--- src/rtl/op_log_arbiter.sv ---
// Ten-entry circular operation log shared between the time manager's writer and a
// playback reader, with round-robin arbitration, overwrite-oldest and synchronous clear.
module op_log_arbiter #(
  parameter int unsigned DEPTH = 10,
  parameter int unsigned OP_W  = 3,
  parameter int unsigned T_W   = 8,
  parameter int unsigned PTR_W = 4
) (
  input  logic             clk,
  input  logic             rst_b,
  input  logic             wr_req,
  input  logic [OP_W-1:0]  wr_op,
  input  logic [T_W-1:0]   wr_min,
  input  logic [T_W-1:0]   wr_sec,
  output logic             wr_ack,
  input  logic             rd_req,
  output logic             rd_valid,
  output logic [OP_W-1:0]  rd_op,
  output logic [T_W-1:0]   rd_min,
  output logic [T_W-1:0]   rd_sec,
  output logic             rd_empty,
  input  logic             clr,
  output logic [PTR_W-1:0] count,
  output logic             overflow
);

  localparam int unsigned     E_W  = OP_W + 2 * T_W;
  localparam logic [PTR_W-1:0] LAST = PTR_W'(DEPTH - 1);
  localparam logic [PTR_W-1:0] FULL = PTR_W'(DEPTH);

  typedef enum logic [1:0] {IDLE, WRITE, READ, CLEAR} state_t;

  state_t           state;
  logic [E_W-1:0]   mem [DEPTH];
  logic [PTR_W-1:0] wr_ptr;
  logic [PTR_W-1:0] rd_ptr;
  logic             last_wr;
  logic             clr_pend;
  logic             wr_win_c;

  function automatic logic [PTR_W-1:0] ptr_inc(input logic [PTR_W-1:0] p);
    return (p == LAST) ? '0 : p + PTR_W'(1);
  endfunction

  // Writer wins when alone, when the log is empty, or when the reader went last.
  assign wr_win_c = wr_req && (!rd_req || (count == '0) || !last_wr);

  // Log storage: not reset, written only at the end of a WRITE cycle.
  always_ff @(posedge clk) begin
    if (state == WRITE) mem[wr_ptr] <= {wr_op, wr_min, wr_sec};
  end

  always_ff @(posedge clk or negedge rst_b) begin
    if (!rst_b) begin
      state    <= IDLE;
      wr_ptr   <= '0;
      rd_ptr   <= '0;
      count    <= '0;
      overflow <= 1'b0;
      last_wr  <= 1'b0;
      clr_pend <= 1'b0;
      wr_ack   <= 1'b0;
      rd_valid <= 1'b0;
      rd_empty <= 1'b0;
      rd_op    <= '0;
      rd_min   <= '0;
      rd_sec   <= '0;
    end else begin
      wr_ack   <= 1'b0;
      rd_valid <= 1'b0;
      rd_empty <= 1'b0;
      if (clr && (state inside {WRITE, READ})) clr_pend <= 1'b1;
      unique case (state)
        IDLE: begin
          if (clr || clr_pend) begin
            state    <= CLEAR;
            clr_pend <= 1'b0;
          end else if (wr_win_c) begin
            state   <= WRITE;
            wr_ack  <= 1'b1;
            last_wr <= 1'b1;
          end else if (rd_req) begin
            state    <= READ;
            rd_valid <= 1'b1;
            last_wr  <= 1'b0;
            // Read data is registered on entry so it is valid throughout READ.
            if (count == '0) begin
              rd_empty <= 1'b1;
              rd_op    <= '0;
              rd_min   <= '0;
              rd_sec   <= '0;
            end else begin
              {rd_op, rd_min, rd_sec} <= mem[rd_ptr];
            end
          end
        end
        WRITE: begin
          state  <= IDLE;
          wr_ptr <= ptr_inc(wr_ptr);
          if (count < FULL) begin
            count <= count + PTR_W'(1);
          end else begin
            rd_ptr   <= ptr_inc(rd_ptr);
            overflow <= 1'b1;
          end
        end
        READ: begin
          state <= IDLE;
          if (count != '0) begin
            rd_ptr <= ptr_inc(rd_ptr);
            count  <= count - PTR_W'(1);
          end
        end
        CLEAR: begin
          state    <= IDLE;
          wr_ptr   <= '0;
          rd_ptr   <= '0;
          count    <= '0;
          overflow <= 1'b0;
        end
        default: state <= IDLE;
      endcase
    end
  end

endmodule
--- config.mk ---
export PLATFORM = ihp-sg13g2
export DESIGN_NAME = op_log_arbiter
export DESIGN_NICKNAME = d
export VERILOG_FILES = /design/src/rtl/op_log_arbiter.sv
export SDC_FILE = /design/constraint.sdc
export NUM_CORES = 1
export LEC_CHECK = 0
export BUFFER_PORTS_ARGS = -buffer_cell sg13g2_buf_1
export CAP_MARGIN = 0
export CORE_ASPECT_RATIO = 1.5
export CORE_UTILIZATION = 60
export CTS_CLUSTER_DIAMETER = 60
export DETAILED_ROUTE_END_ITERATION = 7
export GPL_ROUTABILITY_DRIVEN = 0
export PLACE_DENSITY = 0.81
export SLEW_MARGIN = 10
export SYNTH_ARGS = -nofsm -noshare
export SYNTH_HDL_FRONTEND = slang
export SYNTH_SLANG_ARGS = --single-unit
export TNS_END_PERCENT = 10
--- constraint.sdc ---
create_clock -name clk -period 1.52 [get_ports clk]
set_input_delay 0.076 -clock clk [delete_from_list [all_inputs] [get_ports clk]]
set_output_delay 0.076 -clock clk [all_outputs]
set_load 0.02 [all_outputs]
# After elaboration in Yosys (flattened, before gate mapping)

Memory sizes are Yosys's and may differ from the RTL's.
Index checks and enable logic that the tools add are counted.

$lt $le $gt $ge: 1
Eq/ne operators: 9
$mul: 0
Muxes and demuxes: 37
Divide/modulo/power cells: 0
Reductions and logical operators: 20
$add $sub $neg: 4
Shift operators: 0
Bitwise operators: 2

Operators by type and width:

| cell                                                                  | count |
|---|---|
| 4-bit 2-to-1 mux                                                      | 6 |
| 4-bit one-hot mux with 3 select lines                                 | 2 |
| 1-bit 2-to-1 mux                                                      | 20 |
| 8-bit 2-to-1 mux                                                      | 2 |
| 4-bit by 1-bit adder with 4-bit output, second input constant         | 3 |
| 3-bit AND reduction                                                   | 3 |
| 4-bit equality test, second input constant                            | 2 |
| 4-bit one-hot mux with 2 select lines                                 | 1 |
| 2-bit 2-to-1 mux                                                      | 3 |
| 2-bit nonzero test                                                    | 3 |
| 2-bit equality test, second input constant                            | 2 |
| 4-bit logical NOT                                                     | 1 |
| 4-bit less-than comparator, second input constant                     | 1 |
| 2-bit by 1-bit != test with 1-bit output, second input constant       | 2 |
| 4-bit != test, second input constant                                  | 1 |
| 2-bit one-hot mux with 2 select lines                                 | 1 |
| 4-bit AND reduction                                                   | 1 |
| 4-bit nonzero test                                                    | 1 |
| 4-bit by 1-bit subtractor with 4-bit output, second input constant    | 1 |
| 1-bit logical OR                                                      | 3 |
| 3-bit 2-to-1 mux                                                      | 1 |
| 3-bit nonzero test                                                    | 1 |
| 3-bit OR reduction                                                    | 1 |
| 2-bit by 1-bit equality test with 1-bit output, second input constant | 1 |
| 7 further kinds                                                       | 10 |

Register bits after elaboration: 39
Bits in writable memories: 190
Output and inout bits: 27
Memories kept: 1
Bits of input ports: 24
Bits in latches: 0
Logic and storage cells: 87
Bits in read-only memories: 0

Memory list:

| name | words | bits a word | rd ports | clocked after memory_dff | wr ports | RTL line | text |
|---|---|---|---|---|---|---|---|
| mem  | 10    | 19          | 1        | 0                        | 1        | 34       | `logic [E_W-1:0] mem [DEPTH];` |

# Longest topological paths before layout

Gate-level depths: netlist (run 1).

Word-level depth: 7
Gate-level depth with buffers: 7
Mapped depth without buffers: 4

# Worst setup path before layout (run 1)

OpenSTA, ideal clock, no wires.

Kind: reg2reg
Start: reg count[0]
End: reg rd_ptr[3]
Library setup time: 0.124 ns
Arrival: 1.116 ns
Required time: 1.396 ns
Cell stages (with the launch flop): 8
Clock period less this slack: 1.240 ns
Slack: 0.280 ns
Buffers on the path: 3
Cells stage by stage: dfrbpq_1 > buf_8 > or4_1 > buf_4 > a221oi_1 > buf_4 > nor4_2 > or4_1

Word-level cells in the longest chain between the ends: 3
Elaborated cells on any way between the ends: 5
Classes of those cells: order compare: 1; eq/ne: 2; reduce/logical: 2

Ends and longest elaborated chain:

| item                                                                                | RTL line | text |
|---|---|---|
| start: declaration                                                                  | 23       | `output logic [PTR_W-1:0] count,` |
| start signal: assignment                                                            | 101      | `count <= count + PTR_W'(1);` |
| start signal: assignment                                                            | 111      | `count <= count - PTR_W'(1);` |
| 4-bit less-than comparator or 4-bit nonzero test (tied branches)                    | 100, 109 |  |
| 2-bit != test (no line) or 2-bit by 1-bit != test with 1-bit output (tied branches) | n/a      |  |
| 3-bit AND reduction (no line) *                                                     | n/a      |  |
| end signal: assignment                                                              | 103      | `rd_ptr <= ptr_inc(rd_ptr);` |
| end signal: assignment                                                              | 110      | `rd_ptr <= ptr_inc(rd_ptr);` |
| end: declaration                                                                    | 36       | `logic [PTR_W-1:0] rd_ptr;` |

Mark *: on every way between the ends. The rest lies on a longest branch, timed or not.
A chain may end at the register's enable or synchronous reset.

# Final worst setup path (run 1)

Start: reg state[1]
End: mem mem[1][2] in the netlist's numbering

Word-level cells in the longest chain between the ends: 3

Ends and longest elaborated chain:

| item                                           | RTL line | text |
|---|---|---|
| start: declaration                             | 33       | `state_t state;` |
| start signal: assignment                       | 55       | `state <= IDLE;` |
| start signal: assignment                       | 76       | `state <= CLEAR;` |
| start signal: assignment                       | 79       | `state <= WRITE;` |
| 2-bit by 1-bit equality test with 1-bit output | 50       | `if (state == WRITE) mem[wr_ptr] <= {wr_op, wr_min, wr_sec};` |
| 1-bit 2-to-1 mux                               | 50       |  |
| 1-bit 2-to-1 mux (not written as such)         | 50       |  |
| end: declaration                               | 34       |  |

No other way between the ends.

==> summary.md, run 1 <==
| Metric | Value |
|---|---|
| Area delta synth->final | 17.1% |
| Finished Core Util | 71.8% |
| Overflow after GRT | 0 |
| Hold WC Path Type | in2reg |
| Die area | 47600 sq um |
| Setup violators final | 0 |
| Core ar. | 32600 sq um |
| # hold bufs at CTS | 8 |
| Die H | 259 microns |
| Post-synth cell types | 35 |
| Outcome | finished clean |
| Area contributors post-synth | dfrbpq_1 56%, mux2_1 21%, mux4_1 5.7%, buf_8 2.7%, nand3_1 2.3% |
| Longest Clk Path Bufs | 3 |
| # DRC | 0 |
| First-pass GRT wire length | 51800 microns |
| Site Rows | 58 |
| Post-Synthesis Cells | 815 |
| Half-perimeter wire length after placement | 24600 microns |
| Max-fanout violation count | 0 |
| Clk Latency, worst-skew pair | 0.29 ns |
| Critical Path AT | 1.57 ns |
| Share of cells above drive strength 1 | 7.71% |
| Post-cts resize count | 0 |
| Peak VDD IR | 22.1 mV |
| Initial antenna violation count | 0 |
| Via density | 6.12 |
| Routed Antenna Nets | 0 |
| Clock Tree Root | buf_8 |
| Slew @ Worst Pin | 0.396 ns |
| Power density over cell area | 1000 nW/um^2 |
| Max-cap violations | 0 |
| Most common cell in the synthesized netlist | mux2_1 |
| Final #Nets | 1151 |
| Largest net degree at the start of global routing | 9 |
| Req. time, crit path | 1.68 ns |
| Tap cells | 0 |
| Post-CTS setup buffer count | 0 |
| Ys flop type | dfrbpq_1 |
| Slew HR | 84.2% |
| I/O Buffers | 50 |
| Clk_skew | 0.00836 ns |
| Post-synth top cells | 235 x mux2_1, 229 x dfrbpq_1, 51 x nand3_1 |
| CTS H-tree lvls | 3 |
| Period utilization | 92.8% |
| Io pins | 51 |
| #FFs+latches synth | 229 |
| CTS tree | done |
| Mapped Area | 20000 sq um |
| Critical path capture point type | flip-flop |
| Diodes inserted | 0 |
| Worst-path clk slew | 0.02 ns |
| Total GRT Usage | 9.48% |
| Period minus WS final | 1.41 ns |
| Fin. max-slew vios | 0 |
| Yosys warns | 1 |
| WL final | 33400 microns |
| RSZ-0062 raised after global routing | no |
| Cell taking the most area after synthesis | dfrbpq_1 |
| Sequential-to-total area share from yosys stat | 56.1% |
| Leakage | 752 nW |
| Post-DR wirelength/cell | 29.5 microns |
| Share of Yosys cell area claimed by the top area cell type | 56.1% |
| Drt first pass iters | 5 |
| Die W | 184 microns |
| Effective utilization at floorplan | 61.3% |
| Critical Path Start Type | flip-flop |
| First DRT Iteration DRCs | 385 |
| Setup CP Type | reg2reg |
| Vias in the first global route | 7255 |
| Vias | 6905 |
| Sink Count | 229 |
| Fmax | 0.709 GHz |
| Setup_tns | 0 ns |
| Worst-path maximum fanout | 8 |
| Final hold vios | 0 |
| Synth Area per Inst | 24.5 sq um |
| Num CTS Buffers | 38 |
==> final timing paths <==
check / endpoint / startpoint / cells past startpoint / slack [ns]
max: mem[1][2] / state[1] / 5 / 0.11
min: mem[9][17] / wr_op[1] / 2 / 0.02
max reg2reg: mem[1][2] / state[1] / 5 / 0.11
min reg2reg: overflow / overflow / 2 / 0.28
max in group asynchronous: rd_min[5] / rst_b / 2 / 1.01
min in group asynchronous: rd_ptr[1] / rst_b / 1 / 0.19
==> per-layer routing <==
| layer | routed length, microns | GRT usage, % | up-vias |
|---|---|---|---|
| Metal1 | - | - | 3578 |
| Metal2 | 18700 | 25.0 | 3159 |
| Metal3 | 13700 | 13.8 | 166 |
| Metal4 | 1020 | 0.348 | 2 |
| Metal5 | 5 | 0 | - |
==> metrics by stage <==
stage | std cells | setup WS, ns | total power [mW] | hold slack, ns | instance area [sq um]
after CTS | 1128 | 0.117 | 23.6 | 0.00202 | 23400
after global placement | 1078 | 0.173 | 18.0 | 0.250 | 21600
after detailed placement | 1078 | 0.146 | 18.2 | 0.265 | 21600
after global routing | 1129 | 0.0186 | 24.4 | 0.00494 | 23400
after floorplan | 1004 | 0.280 | 17.0 | 0.135 | 21400
final | 1129 | 0.109 | 23.5 | 0.0217 | 23400
==> final cells by class <==
cell class	instances	area [sq um]
multi-input cells	490	7520
fillers	1315	9190
clock buffers	42	1690
repair buffers	167	1560
inverters	11	59.9
flip-flops and latches	229	11200
tie cells	190	1380
==> critical path, cell delays in order, from the launching register on <==
cell	delay, ns
dfrbpq_1	0.22
nand2b_1	0.17
nor3_2	0.14
nor2b_1	0.38
buf_8	0.19
mux2_1	0.17
==> registers in the layout, summed over array words and instances, names as in the netlist, 2 cells and up <==
name,cells
state,2
mem,190
rd_ptr,4
wr_ptr,4
rd_sec,8
count,4
rd_min,8
rd_op,3
==> logic make-up after synthesis <==
logic type      share of synthesized area (%)
compound gates                           2.65
xor+xnor                               0.0726
buf+inv                                  6.27
flops                                    56.1
mux                                      27.0
other cells                            0.0363
simple gates                             7.86
==> placed cells by master (no fill, tap or decap), drive strengths merged <==
cell type    count
nand3           51
buf            200
nand4            8
tiehi          190
nor2b            7
dlygate4sd3      9
o21ai           36
nand2           19
dfrbpq         229
or4              3
mux4            30
nor4             5
nor3            15
inv             11
xnor2            1
a22oi            3
mux2           235
nand3b           3
and2             9
or3              5
and3             3
a21o             1
a221oi           3
nor2            23
or2              1
a21oi           12
nand2b          17
==> where the power goes <==
part | total, mW | switching (mW) | internal (mW)
sequential | 12.7 | 1.00 | 11.7
combinational | 5.46 | 2.22 | 3.24
clock | 5.31 | 1.77 | 3.53
(Power assumes the default switching activity.)
==> inputs of run 2 (changes only) <==
--- a/config.mk
+++ b/config.mk
@@ -8,11 +8,11 @@
 export BUFFER_PORTS_ARGS = -buffer_cell sg13g2_buf_1
 export CAP_MARGIN = 0
 export CORE_ASPECT_RATIO = 1.5
-export CORE_UTILIZATION = 60
+export CORE_UTILIZATION = 55
 export CTS_CLUSTER_DIAMETER = 60
 export DETAILED_ROUTE_END_ITERATION = 7
 export GPL_ROUTABILITY_DRIVEN = 0
-export PLACE_DENSITY = 0.81
+export PLACE_DENSITY = 0.78
 export SLEW_MARGIN = 10
 export SYNTH_ARGS = -nofsm -noshare
 export SYNTH_HDL_FRONTEND = slang
==> constraint.sdc (replaced) <==
create_clock -name clk -period 1.2 [get_ports clk]
set_input_delay 0.06 -clock clk [delete_from_list [all_inputs] [get_ports clk]]
set_output_delay 0.06 -clock clk [all_outputs]
set_load 0.02 [all_outputs]
==> run 2 against run 1 <==
Compared with the run above: power grew 29%; die area grew 7.6%; flip-flop and latch count did not move; global-route usage shrank 0.39 points; clock skew hardly changed; sequential power grew 28%; critical path depth is 1 higher; worst setup slack worse by 0.076 ns; first-iteration DRC count down 5.2%; hold slack got worse by 0.0066 ns; cell count grew 2.1%; critical path type unchanged; largest power group unchanged.
==> summary.md, run 2 (synthesis results as in run 1) <==
| Metric | Value |
|---|---|
| Largest register by flop count | mem |
| Logic pwr share | 24.6% |
| Fin. max-slew vios | 0 |
| Switching power | 6.51 mW |
| Worst-path clk slew | 0.03 ns |
| Setup CP Type | reg2reg |
| Io pins | 51 |
| Biggest regs | mem x190, rd_min x8, rd_sec x8 |
| Setup violators final | 0 |
| Clk_skew | 0.00839 ns |
| RSZ-0062 raised after global routing | yes |
| Outcome | finished clean |
| Slew @ Worst Pin | 0.270 ns |
| Longest Clk Path Bufs | 3 |
| Overflow after GRT | 0 |
| Diodes inserted | 0 |
| Final hold vios | 0 |
| Critical path capture point type | flip-flop |
| Max FFs per register | 190 |
| Fmax | 0.857 GHz |
| CTS H-tree lvls | 3 |
| Tap cells | 0 |
| First-pass GRT wire length | 53900 microns |
| Peak VDD IR | 24.3 mV |
| Half-perimeter wire length after placement | 25600 microns |
| Clock Tree Root | buf_8 |
| Worst-path maximum fanout | 8 |
| Switch share | 21.5% |
| Commonest cells after routing, fill and taps aside | 235 x mux2_1, 223 x dfrbpq_1, 190 x tiehi |
| Die area | 51200 sq um |
| WL final | 34600 microns |
| Die H | 269 microns |
| Total GRT Usage | 9.09% |
| Fill count | 1562 |
| # DRC | 0 |
| Sink Count | 229 |
| Req. time, crit path | 1.36 ns |
| Core ar. | 35700 sq um |
| Placed cell count | 1097 |
| Commonest non-fill, non-tap cell in the layout | mux2_1 |
| Largest net degree at the start of global routing | 9 |
| Internal power contribution | 23.8 mW |
| Leakage | 911 nW |
| Final std cells w/o fill | 1153 |
| Power density over cell area | 1250 nW/um^2 |
| Sequential Power Share | 53.3% |
| Final #Nets | 1175 |
| Period minus WS final | 1.17 ns |
| Vias in the first global route | 7406 |
| Post-DR wirelength/cell | 30.0 microns |
| Clock network power share | 22.1% |
| Share of cells above drive strength 1 | 11.6% |
| Die W | 191 microns |
| I/O Buffers | 50 |
| First DRT Iteration DRCs | 365 |
| Initial antenna violation count | 0 |
| Max-cap violations | 0 |
| Area delta synth->final | 20.9% |
| CTS tree | done |
| Site Rows | 61 |
| Slew HR | 89.2% |
| Dpl cell area | 22100 sq um |
| Hold WC Path Type | in2reg |
| Vias | 6999 |
| Clk Latency, worst-skew pair | 0.29 ns |
| Final Cell Area | 24200 sq um |
| Max-fanout violation count | 0 |
| Num CTS Buffers | 38 |
| Critical Path Start Type | flip-flop |
| Drt first pass iters | 5 |
| Via density | 6.07 |
| Effective utilization at floorplan | 56.0% |
| Routed Antenna Nets | 0 |
| Design Power | 30.3 mW |
| Critical Path AT | 1.33 ns |
| Period utilization | 97.2% |
run 2: changes by cell type in the layout (fill, tap and decap cells not counted), sizes merged:
cell,delta
buf,+22
dlygate4sd3,+2
run 2: worst max-delay path, cell delays in order (launching register included):
cell and delay (ns):
dfrbpq_2 0.20, nand2b_1 0.12, nor3_2 0.18, nor2b_2 0.17
buf_8 0.12, buf_8 0.09, mux2_1 0.16
run 2: stage by stage:
step / util [%] / setup TNS [ns] / hold WS (ns) / worst slack, ns
2_1_floorplan: - / 0 / 0.119 / 0.00659
3_3_place_gp: 61.8 / 0 / 0.233 / 0.0221
3_5_place_dp: 61.8 / -0.0618 / 0.241 / -0.0200
4_1_cts: 67.1 / -0.0570 / 0.00313 / -0.0176
5_1_grt: 67.7 / -0.236 / 0.00529 / -0.0323
6_report: 67.7 / 0 / 0.0151 / 0.0333
run 2: timing repair:
action,in CTS,in global routing
setup buffers,0,3
hold buffers,11,0
pin swaps,0,7
setup endpoints to repair,22,173
gates cloned,0,0
gates resized for setup,4,25
endpoints found under the hold margin,24,0
run 2: path summary, 6_finish.rpt:
kind	from	to	slack, ns	cells after the start
min in group asynchronous	rst_b	rd_sec[1]	0.08	2
hold / removal	clr	clr_pend	0.02	3
setup / recovery	state[1]	mem[3][5]	0.03	6
setup reg to reg	state[1]	mem[3][5]	0.03	6
hold reg to reg	overflow	overflow	0.28	2
max in group asynchronous	rst_b	rd_valid	0.79	3
run 2: power by group through the flow:
stage	combinational [mW]	clock (mW)	sequential, mW
2_1_floorplan	5.74	0	15.8
4_1_cts	7.31	6.73	16.2
5_1_grt	8.02	7.01	16.4
3_5_place_dp	7.18	0	16.2
3_3_place_gp	7.03	0	16.1
6_report	7.44	6.71	16.2
run 2: metal layers:
layer	track usage (%)	routed length, microns
Metal5	0	0
Metal4	0.180	1140
Metal3	13.2	14000
Metal2	24.0	19500
run 2: area by class of cell:
| type | instances | area, sq um | area share [%] |
|---|---|---|---|
| flip-flops and latches | 229 | 11200 | 46.4 |
| clock buffers | 42 | 1690 | 6.98 |
| multi-input cells | 490 | 7580 | 31.4 |
| repair buffers | 191 | 2240 | 9.28 |
| tie cells | 190 | 1380 | 5.70 |
| inverters | 11 | 61.7 | 0.255 |
==> inputs of run 3 (changes only) <==
--- a/config.mk
+++ b/config.mk
@@ -5,14 +5,15 @@
 export SDC_FILE = /design/constraint.sdc
 export NUM_CORES = 1
 export LEC_CHECK = 0
+export ABC_AREA = 1
 export BUFFER_PORTS_ARGS = -buffer_cell sg13g2_buf_1
 export CAP_MARGIN = 0
 export CORE_ASPECT_RATIO = 1.5
-export CORE_UTILIZATION = 55
+export CORE_UTILIZATION = 54
 export CTS_CLUSTER_DIAMETER = 60
 export DETAILED_ROUTE_END_ITERATION = 7
 export GPL_ROUTABILITY_DRIVEN = 0
-export PLACE_DENSITY = 0.78
+export PLACE_DENSITY = 0.77
 export SLEW_MARGIN = 10
 export SYNTH_ARGS = -nofsm -noshare
 export SYNTH_HDL_FRONTEND = slang
==> run 3 against run 2 <==
Compared with the run above: flip-flop and latch count did not move; power down 11%; via count grew 29%; die area down 1.3%; synthesized area fell by 3.3%; sequential power shrank 15%; register-to-register slack improved by 0.02 ns.
==> summary.md, run 3 <==
| Metric | Value |
|---|---|
| Effective utilization at floorplan | 55.3% |
| Area delta synth->final | 24.8% |
| Via density | 5.73 |
| Sequential Power Share | 51.2% |
| CTS tree | done |
| Final hold vios | 0 |
| Mux contribution to synthesized area | 0% |
| Worst path slowest cell | dfrbpq_1 |
| Period minus WS final | 1.15 ns |
| Half-perimeter wire length after placement | 28300 microns |
| Drt first pass iters | 4 |
| Slowest Stage Delay on Critical Path | 0.20 ns |
| Design Power | 27.0 mW |
| First-pass GRT wire length | 58600 microns |
| Peak VDD IR | 15.4 mV |
| Post-synth top cells | 266 x nand2_1, 235 x o21ai_1, 229 x dfrbpq_1 |
| Fill count | 1701 |
| Area contributors post-synth | dfrbpq_1 58%, o21ai_1 11%, nand2_1 10%, nand3_1 3.7%, nand2b_1 3.0% |
| Yosys warns | 1 |
| Multi-input gate area | 6920 sq um |
| Site Rows | 60 |
| # DRC | 0 |
| Slew HR | 90.5% |
| Commonest non-fill, non-tap cell in the layout | nand2_1 |
| Leakage | 844 nW |
| Sink Count | 229 |
| Vias in the first global route | 8897 |
| Biggest regs | mem x190, rd_min x8, rd_sec x8 |
| WL final | 37900 microns |
| CP startpoint | count[3] |
| Io pins | 51 |
| Diodes inserted | 0 |
| Worst-path clk slew | 0.02 ns |
| Clock network power share | 24.8% |
| Fin. max-slew vios | 0 |
| Total GRT Usage | 9.82% |
| Synth Area per Inst | 16.5 sq um |
| Longest Clk Path Bufs | 3 |
| Core ar. | 34900 sq um |
| Final #Nets | 1595 |
| Vias | 9011 |
| Post-synthesis simple-gate area fraction | 19.5% |
| Post-DR wirelength/cell | 24.1 microns |
| Hold Path Origin | wr_sec[0] |
| Die area | 50600 sq um |
| Main combinational cell family by area after synthesis | simple AND/OR/NAND/NOR gates |
| Tap cells | 0 |
| First DRT Iteration DRCs | 442 |
| Req. time, crit path | 1.37 ns |
| Critical Path Start Type | flip-flop |
| Critical path capture point type | flip-flop |
| Outcome | finished clean |
| Clk Latency, worst-skew pair | 0.29 ns |
| Ys flop type | dfrbpq_1 |
| Die H | 267 microns |
| Clock Tree Root | buf_8 |
| FF-to-FF Start | count[3] |
| Max-cap violations | 0 |
| #FFs+latches synth | 229 |
| Period utilization | 96.0% |
| Largest register by flop count | mem |
| Logic pwr share | 24.0% |
| Clk_skew | 0.0114 ns |
| Hold WC Path Type | in2reg |
| Most common cell in the synthesized netlist | nand2_1 |
| Setup violators final | 0 |
| Sequential cell area | 11200 sq um |
| Post-synth cell types | 28 |
| Max FFs per register | 190 |
| Cell taking the most area after synthesis | dfrbpq_1 |
| Overflow after GRT | 0 |
| Die W | 190 microns |
| Critical Path AT | 1.32 ns |
| Routed Antenna Nets | 0 |
| CTS H-tree lvls | 3 |
| Power density over cell area | 1120 nW/um^2 |
| Xor/xnor share of the synthesized area | 0.150% |
| Worst-path maximum fanout | 6 |
| Post-synthesis compound-gate area fraction | 15.9% |
| RSZ-0062 raised after global routing | yes |
| Slew @ Worst Pin | 0.238 ns |
| Sequential-to-total area share from yosys stat | 58.0% |
| Switching power | 6.70 mW |
| Num CTS Buffers | 38 |
| Post-Synthesis Cells | 1174 |
| Hold Slack | 0.000380 ns |
| Initial antenna violation count | 0 |
| Share of Yosys cell area claimed by the top area cell type | 58.0% |
| Largest net degree at the start of global routing | 9 |
| Share of cells above drive strength 1 | 11.1% |
| Critical path cell sequence | inv_4, nand4_1, buf_4, nand3_1, nand2_2, nand4_1, buf_2, inv_4, buf_4, nand3b_1, nand2_1 |
| Setup CP Type | reg2reg |
| Mapped Area | 19300 sq um |
| Fmax | 0.868 GHz |
| I/O Buffers | 50 |
| Switch share | 24.8% |
| Internal power contribution | 20.3 mW |
| Commonest cells after routing, fill and taps aside | 262 x nand2_1, 235 x o21ai_1, 223 x dfrbpq_1 |
| Max-fanout violation count | 0 |
## run 3: changes by cell type after synthesis, moves of 22 or more
cell,delta
a21oi_1,+39
a22oi_1,+22
nand2_1,+248
nand2b_1,+48
mux2_1,-235
inv_1,+47
o21ai_1,+199
mux4_1,-30
nand3_1,+27
## run 3: path summary, 6_finish.rpt
check,to,slack [ns],cells past startpoint
worst max-delay path,rd_min[7],0.05,11
worst min-delay path,mem[9][0],0.0004,3
worst max register to register,rd_min[7],0.05,11
worst min register to register,rd_min[6],0.28,2
max in group asynchronous,rd_ptr[1],0.80,3
min in group asynchronous,state[0],0.12,1
## run 3: area by class of cell
cell class,count,area share [%]
Tie cell,190,5.71
Sequential cell,229,46.5
Multi-Input combinational cell,798,28.7
Clock buffer,42,6.99
Timing Repair Buffer,247,10.4
Inverter,67,1.71
## run 3: layer usage
metal,GRT usage [%],vias up,wire (microns),share of wire [%]
Metal5,0,-,0,0
Metal4,0.364,0,1860,4.9
Metal3,14.4,259,15500,41
Metal2,25.7,4040,20500,54
Metal1,-,4712,-,-
## run 3: what timing repair did
item | 4_1_cts | 5_1_grt
hold endpoints to repair | 21 | 0
hold buffers | 11 | 0
gates resized for setup | 3 | 53
endpoints found under the setup margin | 7 | 121
setup buffers | 0 | 9
pin swaps | 0 | 12
## run 3: power groups by stage
| stage | sequential [mW] | clock, mW | combinational, mW |
|---|---|---|---|
| 2_1_floorplan | 13.8 | 0 | 3.96 |
| 3_3_place_gp | 13.8 | 0 | 5.94 |
| 3_5_place_dp | 13.8 | 0 | 6.10 |
| 4_1_cts | 13.8 | 6.73 | 6.20 |
| 5_1_grt | 14.0 | 7.01 | 7.20 |
| 6_report | 13.8 | 6.71 | 6.48 |
## run 3: per-stage QoR
| stage | instances | util (%) | TNS, ns | setup slack, ns | area, sq um |
|---|---|---|---|---|---|
| 3_3_place_gp | 1512 | 62.9 | 0 | 0.00431 | 22000 |
| 5_1_grt | 1573 | 69.1 | -0.287 | -0.0398 | 24100 |
| 4_1_cts | 1565 | 68.2 | -0.0748 | -0.0379 | 23800 |
| 6_report | 1573 | 69.1 | 0 | 0.0485 | 24100 |
| 3_5_place_dp | 1512 | 62.9 | -0.116 | -0.0393 | 22000 |
| 2_1_floorplan | 1363 | - | 0 | 0.0490 | 20700 |
## run 3: cells by family (layout without fill, tap and decap cells)
kind of cell | Yosys count | count (layout)
and+or+nand+nor | 469 | 469
AOI/OAI and AO/OA | 327 | 327
DFF | 229 | 229
buffers and inverters | 146 | 356
xor gates and xnor gates | 2 | 2
other | 1 | 190
## run 3: critical path: cells and delay by family (launching register included)
kind / cells / cell delay, ns
and+or+nand+nor: 6 / 0.42
buffers and inverters: 5 / 0.40
DFF: 1 / 0.20
